$ cat config.mk
export PLATFORM = ihp-sg13g2
export DESIGN_NAME = bomb_countdown_ctrl
export DESIGN_NICKNAME = d
export VERILOG_FILES = /design/src/rtl/bomb_countdown_ctrl.sv
export SDC_FILE = /design/constraint.sdc
export NUM_CORES = 1
export LEC_CHECK = 0
export BUFFER_PORTS_ARGS = -buffer_cell sg13g2_buf_2
export CAP_MARGIN = 20
export CORE_MARGIN = 35
export CORE_UTILIZATION = 46
export DETAILED_ROUTE_END_ITERATION = 6
export PLACE_DENSITY = 0.74
export REMOVE_ABC_BUFFERS = 1
export SLEW_MARGIN = 20
export SYNTH_ARGS = -nofsm -noshare
export SYNTH_HDL_FRONTEND = slang
export SYNTH_SLANG_ARGS = --single-unit
$ cat constraint.sdc
create_clock -name clock -period 2.5 [get_ports clock]
set_input_delay 0.25 -clock clock [delete_from_list [all_inputs] [get_ports clock]]
set_output_delay 0.25 -clock clock [all_outputs]
set_load 0.02 [all_outputs]
$ cat src/rtl/bomb_countdown_ctrl.sv
// Round supervisor: loads a difficulty-dependent M:SS countdown, decrements it once per second,
// and ends the round in DEFUSED (game win) or EXPLODED (game lose or timer expiry).
module bomb_countdown_ctrl #(
  parameter int unsigned TICK_DIV  = 50_000_000,
  parameter int unsigned EASY_SECS = 180,
  parameter int unsigned MED_SECS  = 120,
  parameter int unsigned HARD_SECS = 90
) (
  input  logic       clock,
  input  logic       reset,
  input  logic       start,
  input  logic [1:0] difficulty,
  input  logic       game_win,
  input  logic       game_lose,
  output logic [9:0] time_left,
  output logic [6:0] out_HEX_MIN,
  output logic [6:0] out_HEX_SECT,
  output logic [6:0] out_HEX_SECO,
  output logic       running,
  output logic       defused,
  output logic       exploded,
  output logic       beep
);

  localparam int unsigned CNT_W = (TICK_DIV > 2) ? $clog2(TICK_DIV) : 1;
  localparam int unsigned TIME_W = 10;

  typedef enum logic [1:0] {
    S_IDLE,
    S_RUN,
    S_DEFUSED,
    S_EXPLODED
  } state_t;

  state_t              state, state_nxt;
  logic [CNT_W-1:0]    tick_cnt, tick_cnt_nxt;
  logic [TIME_W-1:0]   time_nxt;
  logic                beep_nxt;
  logic                tick;

  assign tick = (tick_cnt == CNT_W'(TICK_DIV - 1));

  // State, counters and decoded flags; flags follow the next state so they align with it.
  always_ff @(posedge clock) begin
    if (!reset) begin
      state     <= S_IDLE;
      tick_cnt  <= '0;
      time_left <= '0;
      beep      <= 1'b0;
      running   <= 1'b0;
      defused   <= 1'b0;
      exploded  <= 1'b0;
    end else begin
      state     <= state_nxt;
      tick_cnt  <= tick_cnt_nxt;
      time_left <= time_nxt;
      beep      <= beep_nxt;
      running   <= (state_nxt == S_RUN);
      defused   <= (state_nxt == S_DEFUSED);
      exploded  <= (state_nxt == S_EXPLODED);
    end
  end

  // Next-state logic; lose beats win, win beats the tick that would expire the timer.
  always_comb begin
    state_nxt    = state;
    tick_cnt_nxt = tick_cnt;
    time_nxt     = time_left;
    beep_nxt     = 1'b0;
    case (state)
      S_IDLE: begin
        if (start) begin
          state_nxt    = S_RUN;
          tick_cnt_nxt = '0;
          case (difficulty)
            2'b00:   time_nxt = TIME_W'(EASY_SECS);
            2'b01:   time_nxt = TIME_W'(MED_SECS);
            default: time_nxt = TIME_W'(HARD_SECS);
          endcase
        end
      end
      S_RUN: begin
        tick_cnt_nxt = tick ? '0 : tick_cnt + CNT_W'(1);
        if (game_lose) begin
          state_nxt = S_EXPLODED;
        end else if (game_win) begin
          state_nxt = S_DEFUSED;
        end else if (time_left == '0) begin
          state_nxt = S_EXPLODED;
        end else if (tick) begin
          time_nxt = time_left - TIME_W'(1);
          beep_nxt = 1'b1;
          if (time_left == TIME_W'(1)) state_nxt = S_EXPLODED;
        end
      end
      default: ;
    endcase
  end

  function automatic logic [6:0] seg7(input logic [3:0] d);
    case (d)
      4'd0:    seg7 = 7'h40;
      4'd1:    seg7 = 7'h79;
      4'd2:    seg7 = 7'h24;
      4'd3:    seg7 = 7'h30;
      4'd4:    seg7 = 7'h19;
      4'd5:    seg7 = 7'h12;
      4'd6:    seg7 = 7'h02;
      4'd7:    seg7 = 7'h78;
      4'd8:    seg7 = 7'h00;
      4'd9:    seg7 = 7'h10;
      default: seg7 = 7'h7f;
    endcase
  endfunction

  logic [TIME_W-1:0] secs;
  logic [3:0]        dig_min, dig_tens, dig_ones;

  // M:SS split of the remaining time for the display.
  always_comb begin
    secs     = time_left % TIME_W'(60);
    dig_min  = 4'(time_left / TIME_W'(60));
    dig_tens = 4'(secs / TIME_W'(10));
    dig_ones = 4'(secs % TIME_W'(10));
  end

  assign out_HEX_MIN  = seg7(dig_min);
  assign out_HEX_SECT = seg7(dig_tens);
  assign out_HEX_SECO = seg7(dig_ones);

endmodule
# After elaboration in Yosys (flattened, before gate mapping)
# Memories as Yosys holds them, arrays and structs flattened.
# Cells that the tools add are included.
[totals]
mem_count = 3
reg_bits = 42
rom_bits = 336
[mem_list]
columns = ["memory", "words", "word_bits", "read_ports", "rd_ports_with_merged_regs", "write_ports", "line_no", "rtl"]
rows = [
  ["(no name shown)", 16, 7, 1, 0, 0, "101", "case (d)"],
  ["(no name shown)", 16, 7, 1, 0, 0, "101", ""],
  ["(no name shown)", 16, 7, 1, 0, 0, "101", ""],
]
[op_classes]
n_mux = 18
eq_ne = 12
addsub = 2
n_bitwise = 2
reduce_logical = 7
div = 4
[op_table]
columns = ["operator", "n"]
rows = [
  ["$mux W26", 2],
  ["$pmux W26 S2", 1],
  ["$mux W10", 5],
  ["$add A26 B1 Y26 const B", 1],
  ["$eq A26 B26 Y1 const B", 1],
  ["$pmux W10 S2", 1],
  ["$pmux W8 S2", 1],
  ["$mux W2", 6],
  ["$div A10 B4 Y10 const B", 1],
  ["$div A10 B6 Y10 const B", 1],
  ["$eq A10 B1 Y1 const B", 1],
  ["$logic_not A10 Y1", 1],
  ["$mod A10 B4 Y10 const B", 1],
  ["$mod A10 B6 Y10 const B", 1],
  ["$ne A2 B2 Y1 const B", 5],
  ["$sub A10 B1 Y10 const B", 1],
  ["$eq A2 B1 Y1 const B", 3],
  ["$reduce_and A6 Y1", 1],
  ["$reduce_or A5 Y1", 1],
  ["$eq A2 B2 Y1 const B", 2],
  ["$logic_not A2 Y1", 2],
  ["$pmux W2 S2", 1],
  ["$not A1 Y1", 2],
  ["$reduce_and A2 Y1", 1],
  ["2 further kinds", 2],
]

# Longest topological paths before layout
# Gate-level depths: netlist of run 1.
[logic_depth]
depth_word = 8
ltp_mapped = 17

# Worst setup path before layout of run 1
# OpenSTA, ideal clock, no wires.
[synth_timing]
path_kind = "register to output"
from = "register time_left[5]"
to = "output port out_HEX_SECT[3]"
path_slack_ns = -0.044
stages_incl_launch_ff = 16
arrival_time_ns = 2.294
n_path_buf = 4
path_cell_list = "dfrbpq_1 -> buf_8 -> o21ai_1 -> a21o_2 -> buf_8 -> xnor2_1 -> nand3b_1 -> a22oi_1 -> nor3_1 -> nor4_1 -> buf_2 -> mux2_1 -> o21ai_1 -> xor2_1 -> mux2_1 -> buf_1"
[synth_via]
elab_chain_len = 3
[synth_rtl]
columns = ["item", "line_no", "rtl"]
rows = [
  ["start: declaration", "15", "output logic [9:0] time_left,"],
  ["start signal: assignment", "56", "time_left <= time_nxt;"],
  ["$mod A10 B6 Y10", "121", "secs = time_left % TIME_W'(60);"],
  ["$div A10 B4 Y10", "123", "dig_tens = 4'(secs / TIME_W'(10));"],
  ["$mem_v2 Z16 W7", "n/a", ""],
  ["end: declaration", "17", "output logic [6:0] out_HEX_SECT,"],
]
# No other way between the ends.

# Worst setup path after layout of run 1
[layout_timing]
from = "register time_left[8]"
to = "output port out_HEX_SECO[3]"
[layout_via]
elab_chain_len = 3
[layout_rtl]
columns = ["item", "line_no", "rtl"]
rows = [
  ["$mod A10 B6 Y10", "121", ""],
  ["$mod A10 B4 Y10", "124", "dig_ones = 4'(secs % TIME_W'(10));"],
  ["$mem_v2 Z16 W7", "n/a", ""],
  ["end: declaration", "18", "output logic [6:0] out_HEX_SECO,"],
]
# No other way between the ends.

==> metrics, run 1 <==
synthesized area 0.00651 mm^2; crit end category output port; Placed Cells just over 600; routed vias slightly above 4000; final hold viol count 0; Die H 189 um; Setup Skew 0.00524 ns; share of layout cells above drive strength 1 15.5%; Tcrit/Tclk final 105%; total gr overflow 0; Routed WL per cell 21.5 um; fill count 763; CTS Sinks 42; Layout Cells excl Fill 672; # Taps 0; all-layer global routing usage 5.26%; max cap viols 0; PD cells 261 mW/mm^2; final wirelength between 10000 and 15000 um; Slew @ Worst Pin 0.392 ns; max-fanout violation count 0; Die X 189 um; commonest cells after routing, fill and taps aside buf_1, o21ai_1, nor2_1; Slowest-stage cell, CP dfrbpq_2; Worst Slack Setup Final -0.118 ns; Net Sw Power 627 uW; length of the first detailed-routing pass in iterations 4; Core Area 0.0134 mm^2; logic gate share of total power roughly 40%; Routed Antenna Nets 0; root buffer cell buf_4; clock latency on the worst-skew pair between 0.2 and 0.25 ns; Initial Utilization 48.4%; worst-path fanout max 8; Worst slew margin 84.4%; worst min-delay path class input pin to flop; largest net degree at the start of global routing 9; WP data arrival around 2.4 ns; post-layout net count 675; initial antenna violation count 0; CTS tree done; Int Pwr 1.44 mW; Tmin final 2.62 ns; worst stage delay on the critical path 0.22 ns; DRC Markers 0; routability cong. approximately 0.53; number of antenna diodes 0; WP data required 2.25 ns; unrepaired setup endpoints after global routing yes; Final setup violation count 13; Leak approximately 380 nW; final count of pins violating max slew 0; Reg power frac 46.1%; failing checks negative setup slack; crit path launch type flop; status finished with violations; area of the die between 0.03 and 0.04 mm^2; CTS HTree Levels 3; number of CTS-inserted buffers 9; syn avg cell area 12.6 um^2; post-layout util just under 60%; Rows 30; crit-path cells and2_2, buf_2, a21o_1, a22oi_1, and3_1, o21ai_1, o21ai_1, buf_2, a22oi_1, buf_4, mux2_1, o21ai_1, a21o_1, nand2_1, a221oi_1, buf_2; switch share 30.3%; DR vias/cell 6.05; synthesis-to-finish area growth 21.7%; commonest non-fill, non-tap cell in the layout buf_1; yosys warns 1; initial DRC count 182; port bufs around 40; clk slew on worst S/H paths about 0.05 ns; flops & latches, synth 42; register area share after synthesis 31.6%; Fin Setup TNS -0.913 ns; DP Wirelength approximately 11000 um; synth unique cells 32; Post-Syn Instances roughly 520; Peak supply drop 0.00369 V; clk buf depth 2; Max Freq 382 MHz; IO Pins 42; WS Path Type flop to output port; Clock power frac between 10% and 20%; vias in the first global route 3663; first-pass GRT wire length 22800 um
-- layer usage --
metal   part of all wire (%)  up-vias  global-route usage, %  wire (um)
Metal1                     -     2081                      -          -
Metal5                     0        -                      0          0
Metal4                   5.8        0                      0        840
Metal3                    38      158                   6.86       5420
Metal2                    57     1827                   15.0       8170
-- cell families (layout without fill, tap and decap cells) --
kind of cell / count (synthesis) / count (layout) / synth area share, %
AO/OA/AOI/OAI: 160 / 160 / 23.8
buffers and inverters: 67 / 182 / 8.86
XOR/XNOR: 14 / 14 / 3.12
other: 1 / 42 / 0.111
flip-flops: 42 / 42 / 31.6
multiplexers: 11 / 11 / 3.07
AND/OR/NAND/NOR: 221 / 221 / 29.4
-- worst paths after layout --
path                     start         endpoint  slack, ns  depth (start not counted)
hold reg to reg   tick_cnt[25]     tick_cnt[25]       0.32                          2
setup / recovery  time_left[8]  out_HEX_SECO[3]      -0.12                         16
hold / removal           reset     time_left[4]       0.25                          2
setup reg to reg  time_left[3]     time_left[6]       0.38                         11
-- flip-flops by register name, indices dropped and copies added, names as in the netlist --
signal	flops
beep	1
tick_cnt	26
defused	1
running	1
time_left	10
exploded	1
state	2
-- synthesized netlist by cell type, drive strengths merged --
cell type  count  area [um^2]
a21o          10          129
a21oi         57          523
a221oi         4         58.1
a22oi         19          206
and2          20          181
and3           7         88.9
and4           1         14.5
buf           44          452
dfrbpq        42         2060
inv           23          125
mux2          11          200
nand2         46          337
nand2b         6         54.4
nand3          7         63.5
nand3b        10          127
nand4          7         76.2
nor2          65          472
nor2b         11         99.8
nor3          25          227
nor4           6         65.3
o21ai         70          635
or2            7         63.5
or4            3         43.5
tiehi          1         7.26
xnor2          9          131
xor2           5         72.6
-- per-stage QoR --
step,setup WS [ns],instance area [um^2],total power [mW],hold WS (ns)
floorplan,-0.534,6360,1.39,0.287
global placement,0.0757,7090,1.60,0.305
detailed placement,-0.00999,7090,1.61,0.311
CTS,-0.0993,7780,2.03,0.233
global route,-0.294,7930,2.19,0.229
finish,-0.118,7930,2.07,0.247
-- timing repair --
action                     CTS  global route
resized for setup           41            17
pin swaps                   28            19
setup endpoints to repair   13            14
setup buffers               46            11
cloned                       0             0
hold buffers                 0             0
-- power groups by stage --
stage | Clock (mW) | Combinational [mW] | Sequential, mW
after floorplan | 0 | 0.406 | 0.980
after global placement | 0 | 0.635 | 0.961
after detailed placement | 0 | 0.647 | 0.962
after CTS | 0.309 | 0.773 | 0.952
after global routing | 0.338 | 0.896 | 0.954
final | 0.302 | 0.813 | 0.953
-- critical path: cells and delay by family (launching register included) --
family / cells / cell delay, ns
AO/OA/AOI/OAI: 8 / 1.00
buffers and inverters: 4 / 0.47
AND/OR/NAND/NOR: 3 / 0.33
flip-flops: 1 / 0.22
multiplexers: 1 / 0.12
-- final cells by class --
class	count	area [um^2]	area share, %
clock buffer	9	131	1.65
clock inverter	6	32.7	0.412
inverter	23	125	1.58
multi-input combinational	406	3950	49.9
sequential	42	2070	26.1
tie	42	305	3.85
timing repair buffer	144	1310	16.5
Note: power is estimated with default switching activity, not from simulation.
==> run 2: changes to the inputs <==
--- a/config.mk
+++ b/config.mk
@@ -10,7 +10,7 @@
 export CORE_MARGIN = 35
 export CORE_UTILIZATION = 46
 export DETAILED_ROUTE_END_ITERATION = 6
-export PLACE_DENSITY = 0.74
+export PLACE_DENSITY = 0.71
 export REMOVE_ABC_BUFFERS = 1
 export SLEW_MARGIN = 20
 export SYNTH_ARGS = -nofsm -noshare
==> constraint.sdc (replaced) <==
create_clock -name clock -period 3.35 [get_ports clock]
set_input_delay 0.335 -clock clock [delete_from_list [all_inputs] [get_ports clock]]
set_output_delay 0.335 -clock clock [all_outputs]
set_load 0.02 [all_outputs]
==> run 2 against run 1 <==
Cell count shrank 8.2%. First-iteration DRC count increased by 4.9%. Die area stayed put. Clock skew is 0.0014 ns higher. The run now ends clean. Hold slack better by 0.069 ns. Global-route usage is 0.42 points lower. Sequential cell count unchanged. Non-clock buffer count shrank 55. Wire length fell by 6.7%. Critical path type unchanged. Utilization is 5.0 points lower. Sequential share of layout area increased by 2.3 points.
==> metrics, run 2 (synthesis results as in run 1) <==
Die H 189 um (unchanged); Die X 189 um (unchanged); Largest regs tick_cnt x26, time_left x10, state x2 (unchanged); DP Wirelength 10600 um (was 10700 um); Leak 406 nW (was 381 nW); PD cells 197 mW/mm^2 (was 261 mW/mm^2); post-layout net count 620 (was 675); Peak supply drop 0.00256 V (was 0.00369 V); max cap viols 0 (unchanged); Net Sw Power 439 uW (was 627 uW); # Taps 0 (unchanged); switch share 30.7% (was 30.3%); Slew @ Worst Pin 0.371 ns (was 0.392 ns); share of layout cells above drive strength 1 10.0% (was 15.5%); Max Freq around 320 MHz; initial DRC count 191 (was 182); Initial Utilization 48.4% (unchanged); Reg power frac 49.7% (was 46.1%); largest net degree at the start of global routing 9 (unchanged); sequential cell area 0.00206 mm^2 (was 0.00207 mm^2); Worst slew margin 85.2% (was 84.4%); CTS tree done (unchanged); reg2reg start time_left[2] (was time_left[3]); Core Area 0.0134 mm^2 (unchanged); Fin Setup TNS 0 ns (was -0.913 ns); DRC Markers 0 (unchanged); max-fanout violation count 0 (unchanged); final count of pins violating max slew 0 (unchanged); first-pass GRT wire length 21100 um (was 22800 um); number of antenna diodes 0 (unchanged); Tmin final 3.16 ns; clk buf depth 2 (unchanged); synthesis-to-finish area growth 11.5% (was 21.7%); DP Area 0.00698 mm^2 (was 0.00709 mm^2); Rows 30 (unchanged); Int Pwr 988 uW (was 1.44 mW); R2R Setup Slk 1.22 ns (was 0.38 ns); area of the die 0.0357 mm^2 (unchanged); IO Pins 42 (unchanged); port bufs 41 (unchanged); worst min-delay path class input pin to flop (unchanged); clk slew on worst S/H paths 0.04 ns (was 0.05 ns); total gr overflow 0 (unchanged); Routed Antenna Nets 0 (unchanged); commonest non-fill, non-tap cell in the layout o21ai_1 (was buf_1); final wirelength 13500 um (was 14400 um); Crit Reg-Reg Endpoint time_left[6] (unchanged); Final setup violation count 0 (was 13); number of CTS-inserted buffers 9 (unchanged); CTS Sinks 42 (unchanged); WP data arrival 2.82 ns (was 2.37 ns); status finished clean (was finished with violations); Tcrit/Tclk final 94.2%; max FFs per register 26 (unchanged); crit end category output port (unchanged); vias in the first global route 3459 (was 3663); routability cong. 0.538 (was 0.529); Routed WL per cell 21.8 um (was 21.5 um); worst hold start reset (unchanged); routed vias 3853 (was 4066); R2R depth 11 (unchanged); logic gate share of total power 34.6% (was 39.3%); initial antenna violation count 0 (unchanged); worst-path fanout max 8 (unchanged); commonest cells after routing, fill and taps aside o21ai_1, nor2_1, a21oi_1 (was buf_1, o21ai_1, nor2_1); length of the first detailed-routing pass in iterations 4 (unchanged); fill count 816 (was 763); multi-input logic area 0.00387 mm^2 (was 0.00395 mm^2); design area 0.00726 mm^2 (was 0.00793 mm^2); hold endpoint time_left[4] (unchanged); final hold viol count 0 (unchanged); CTS HTree Levels 3 (unchanged); clock latency on the worst-skew pair 0.24 ns (was 0.23 ns); crit path launch type flop (unchanged); WP data required 3.01 ns (was 2.25 ns); DR vias/cell 6.24 (was 6.05); WHS Path Cells 2 (unchanged); most flop-heavy register tick_cnt (unchanged); all-layer global routing usage 4.84% (was 5.26%); Setup Skew 0.00667 ns (was 0.00524 ns); root buffer cell buf_4 (unchanged); Clock power frac 15.7% (was 14.6%); WS Path Type flop to output port (unchanged)
==> run 2: worst max-delay path, cell delays in order, from the launching register on <==
cell	delay (ns)
dfrbpq_1	0.27
buf_2	0.16
and2_1	0.14
a22oi_1	0.09
o21ai_1	0.14
buf_2	0.16
and2_1	0.13
o21ai_1	0.09
o21ai_1	0.13
buf_2	0.14
a21oi_1	0.09
a21oi_1	0.18
mux2_1	0.26
xor2_1	0.17
a21oi_1	0.12
a221oi_1	0.17
buf_2	0.15
==> run 2: how the worst max path moves through the flow <==
stage / slack [ns] / end / from / depth (start not counted)
after floorplan: 0.23 / out_HEX_SECO[3] / time_left[5] / 12
after global placement: 0.41 / out_HEX_SECT[3] / time_left[8] / 15
after detailed placement: 0.30 / out_HEX_SECO[3] / time_left[8] / 15
after CTS: 0.02 / out_HEX_SECO[3] / time_left[8] / 15
after global routing: -0.07 / out_HEX_SECO[3] / time_left[8] / 16
final: 0.19 / out_HEX_SECO[3] / time_left[8] / 16
==> run 2: metal layers <==
metal   wire (um)  track usage (%)
Metal3       5150             6.57
Metal2       7660             13.5
Metal5          0                0
Metal4        665                0
==> run 2: area by class of cell <==
type                            instances  share of cell area (%)
Tie cell                               42                    4.20
Inverter                               23                    1.73
Sequential cell                        42                    28.4
Multi-Input combinational cell        406                    53.3
Timing Repair Buffer                   89                    10.1
Clock inverter                          6                   0.450
Clock buffer                            9                    1.80
==> run 2: stage by stage <==
step                      hold slack [ns]  std cells  setup slack, ns  power [mW]  util [%]
after CTS                           0.305        604           0.0221        1.42      53.1
after global placement              0.305        589            0.412        1.18      51.9
after global routing                0.303        617          -0.0694        1.51      54.0
after detailed placement            0.309        589            0.298        1.20      51.9
final                               0.316        617            0.194        1.43      54.0
after floorplan                     0.287        513            0.231        1.03         -
==> run 2: what timing repair did <==
| action | CTS | global route |
|---|---|---|
| hold buffers | 0 | 0 |
| setup buffers | 0 | 13 |
| endpoints found under the setup margin | 0 | 13 |
| gates resized for setup | 0 | 6 |
==> run 2: power groups by stage <==
stage / clock, mW / sequential [mW] / combinational (mW)
after CTS: 0.231 / 0.709 / 0.480
after global routing: 0.252 / 0.709 / 0.548
after floorplan: 0 / 0.731 / 0.303
final: 0.224 / 0.709 / 0.494
after global placement: 0 / 0.717 / 0.466
after detailed placement: 0 / 0.718 / 0.478
==> run 3: changes to the inputs <==
--- a/config.mk
+++ b/config.mk
@@ -7,7 +7,7 @@
 export LEC_CHECK = 0
 export BUFFER_PORTS_ARGS = -buffer_cell sg13g2_buf_2
 export CAP_MARGIN = 20
-export CORE_MARGIN = 35
+export CORE_MARGIN = 18
 export CORE_UTILIZATION = 46
 export DETAILED_ROUTE_END_ITERATION = 6
 export PLACE_DENSITY = 0.71
==> run 3 against run 2 <==
Utilization is 2.3 points lower. Sequential power hardly changed. Die area is 33% lower. Critical path depth stayed put. Final area is 1.1% lower. Cell count is 1.6% lower. Critical path type unchanged. Critical endpoint unchanged.
==> metrics, run 3 (synthesis results as in run 1) <==
WL Metal3 4640 um (was 5150 um); Max Freq 320 MHz (was 317 MHz); Clock power frac 15.7% (about the same); synthesis-to-finish area growth 10.3% (was 11.5%); crit end category output port (unchanged); CTS HTree Levels 3 (unchanged); wl on Metal2 7040 um (was 7660 um); all-layer global routing usage 7.07% (was 4.84%); IO Pins 42 (unchanged); Rows 31 (was 30); most flop-heavy register tick_cnt (unchanged); final count of pins violating max slew 0 (unchanged); Routed Antenna Nets 0 (unchanged); commonest non-fill, non-tap cell in the layout o21ai_1 (unchanged); Peak supply drop 0.00179 V (was 0.00256 V); initial DRC count 303 (was 191); routed vias 3785 (was 3853); clk slew on worst S/H paths 0.05 ns (was 0.04 ns); logic gate share of total power 33.6% (was 34.6%); Largest regs tick_cnt x26, time_left x10, state x2 (unchanged); commonest cells after routing, fill and taps aside o21ai_1, nor2_1, a21oi_1 (unchanged); Tmin final 3.12 ns (was 3.16 ns); Die H 155 um (was 189 um); final hold viol count 0 (unchanged); Worst Slack Setup Final 0.227 ns (was 0.194 ns); DR vias/cell 6.24 (about the same); WS Path Type flop to output port (unchanged); worst min-delay path class flop to flop (was input pin to flop); first-pass GRT wire length 20400 um (was 21100 um); pre-CTS setup slack 0.278 ns (was 0.298 ns); most used cell, CP o21ai_1 (was buf_2); Reg power frac 50.7% (was 49.7%); clk buf depth 2 (unchanged); Routed WL per cell 20.7 um (was 21.8 um); DP Wirelength 9860 um (was 10600 um); Core Area 0.0139 mm^2 (was 0.0134 mm^2); max FFs per register 26 (unchanged); largest net degree at the start of global routing 9 (unchanged); Leak 437 nW (was 406 nW); final wirelength 12500 um (was 13500 um); WP data required 3.01 ns (about the same); number of CTS-inserted buffers 9 (unchanged); Slowest-stage cell, CP mux2_1 (was dfrbpq_1); root buffer cell buf_4 (unchanged); Setup Skew 0.00798 ns (was 0.00667 ns); area of the die 0.0240 mm^2 (was 0.0357 mm^2); max cap viols 0 (unchanged); Die X 155 um (was 189 um); number of antenna diodes 0 (unchanged); Int Pwr 978 uW (was 988 uW); Fin Setup TNS 0 ns (unchanged); Initial Utilization 46.9% (was 48.4%); share of layout cells above drive strength 1 9.06% (was 10.0%); initial antenna violation count 0 (unchanged); Tcrit/Tclk final 93.2% (was 94.2%); Worst slew margin 83.6% (was 85.2%); post-layout net count 610 (was 620); Slew @ Worst Pin 0.412 ns (was 0.371 ns); worst-path fanout max 8 (unchanged); CTS Sinks 42 (unchanged); WP data arrival 2.79 ns (was 2.82 ns); max-fanout violation count 0 (unchanged); length of the first detailed-routing pass in iterations 4 (unchanged); Net Sw Power 425 uW (was 439 uW); CTS tree done (unchanged); # Taps 0 (unchanged); Metal4 routed WL 866 um (was 665 um); worst stage delay on the critical path 0.26 ns (was 0.27 ns); total gr overflow 0 (unchanged); clock latency on the worst-skew pair 0.23 ns (was 0.24 ns); routability cong. 0.463 (was 0.538); status finished clean (unchanged); DRC Markers 0 (unchanged); PD cells 195 mW/mm^2 (was 197 mW/mm^2); crit-path cells buf_1, xor2_1, o21ai_1, o21ai_1, buf_1, and2_1, o21ai_1, o21ai_1, buf_1, a21oi_1, a21oi_1, mux2_1, xor2_1, a21oi_1, a221oi_1, buf_2 (was buf_2, and2_1, a22oi_1, o21ai_1, buf_2, and2_1, o21ai_1, o21ai_1, buf_2, a21oi_1, a21oi_1, mux2_1, xor2_1, a21oi_1, a221oi_1, buf_2); port bufs 41 (unchanged); crit path launch type flop (unchanged); unrepaired setup endpoints after global routing no; Final setup violation count 0 (unchanged); vias in the first global route 3457 (was 3459); switch share 30.3% (was 30.7%)
run 3: stage by stage:
step	power, mW	cell area [um^2]	hold slack [ns]	instances	utilization, %
after floorplan	1.03	6360	0.287	513	-
final	1.40	7180	0.324	607	51.7
after detailed placement	1.19	6960	0.314	586	50.1
after CTS	1.41	7120	0.315	601	51.3
after global placement	1.17	6960	0.306	586	50.1
after global routing	1.49	7180	0.310	607	51.7
run 3: timing repair:
action                                  CTS  global route
hold buffers                              0             0
gates resized for setup                   0             2
endpoints found under the setup margin    0            13
setup buffers                             0             6
run 3: worst max-delay path: cells and delay by family, from the launching register on:
kind / cells / cell delay, ns
simple gates: 1 / 0.15
compound gates: 8 / 0.89
flops: 1 / 0.24
mux: 1 / 0.26
buf+inv: 4 / 0.64
xor+xnor: 2 / 0.35
run 3: area by class of cell:
cell class / instances / area [um^2]
Clock buffer: 9 / 131
Timing Repair Buffer: 79 / 650
Sequential cell: 42 / 2060
Inverter: 23 / 125
Tie cell: 42 / 305
Multi-Input combinational cell: 406 / 3880
Clock inverter: 6 / 32.7
Fill cell: 860 / 6710
run 3: path summary, 6_finish.rpt:
kind	start	endpoint	slack (ns)	cells after the start
worst max-delay path	time_left[4]	out_HEX_SECO[3]	0.23	16
worst min-delay path	tick_cnt[23]	tick_cnt[23]	0.32	2
worst max register to register	time_left[3]	time_left[6]	1.33	11
worst min register to register	tick_cnt[23]	tick_cnt[23]	0.32	2
run 3: power groups by stage:
stage | logic [mW] | clock network (mW) | registers [mW]
finish | 0.472 | 0.220 | 0.711
CTS | 0.468 | 0.229 | 0.711
floorplan | 0.303 | 0 | 0.731
global placement | 0.454 | 0 | 0.720
global route | 0.521 | 0.252 | 0.712
detailed placement | 0.466 | 0 | 0.720
run 3: layer usage:
metal	share of wire, %	track usage, %	vias up
Metal5	0	0	-
Metal4	6.9	0.0958	0
Metal3	37	9.07	155
Metal2	56	20.5	1681
Metal1	-	-	1949
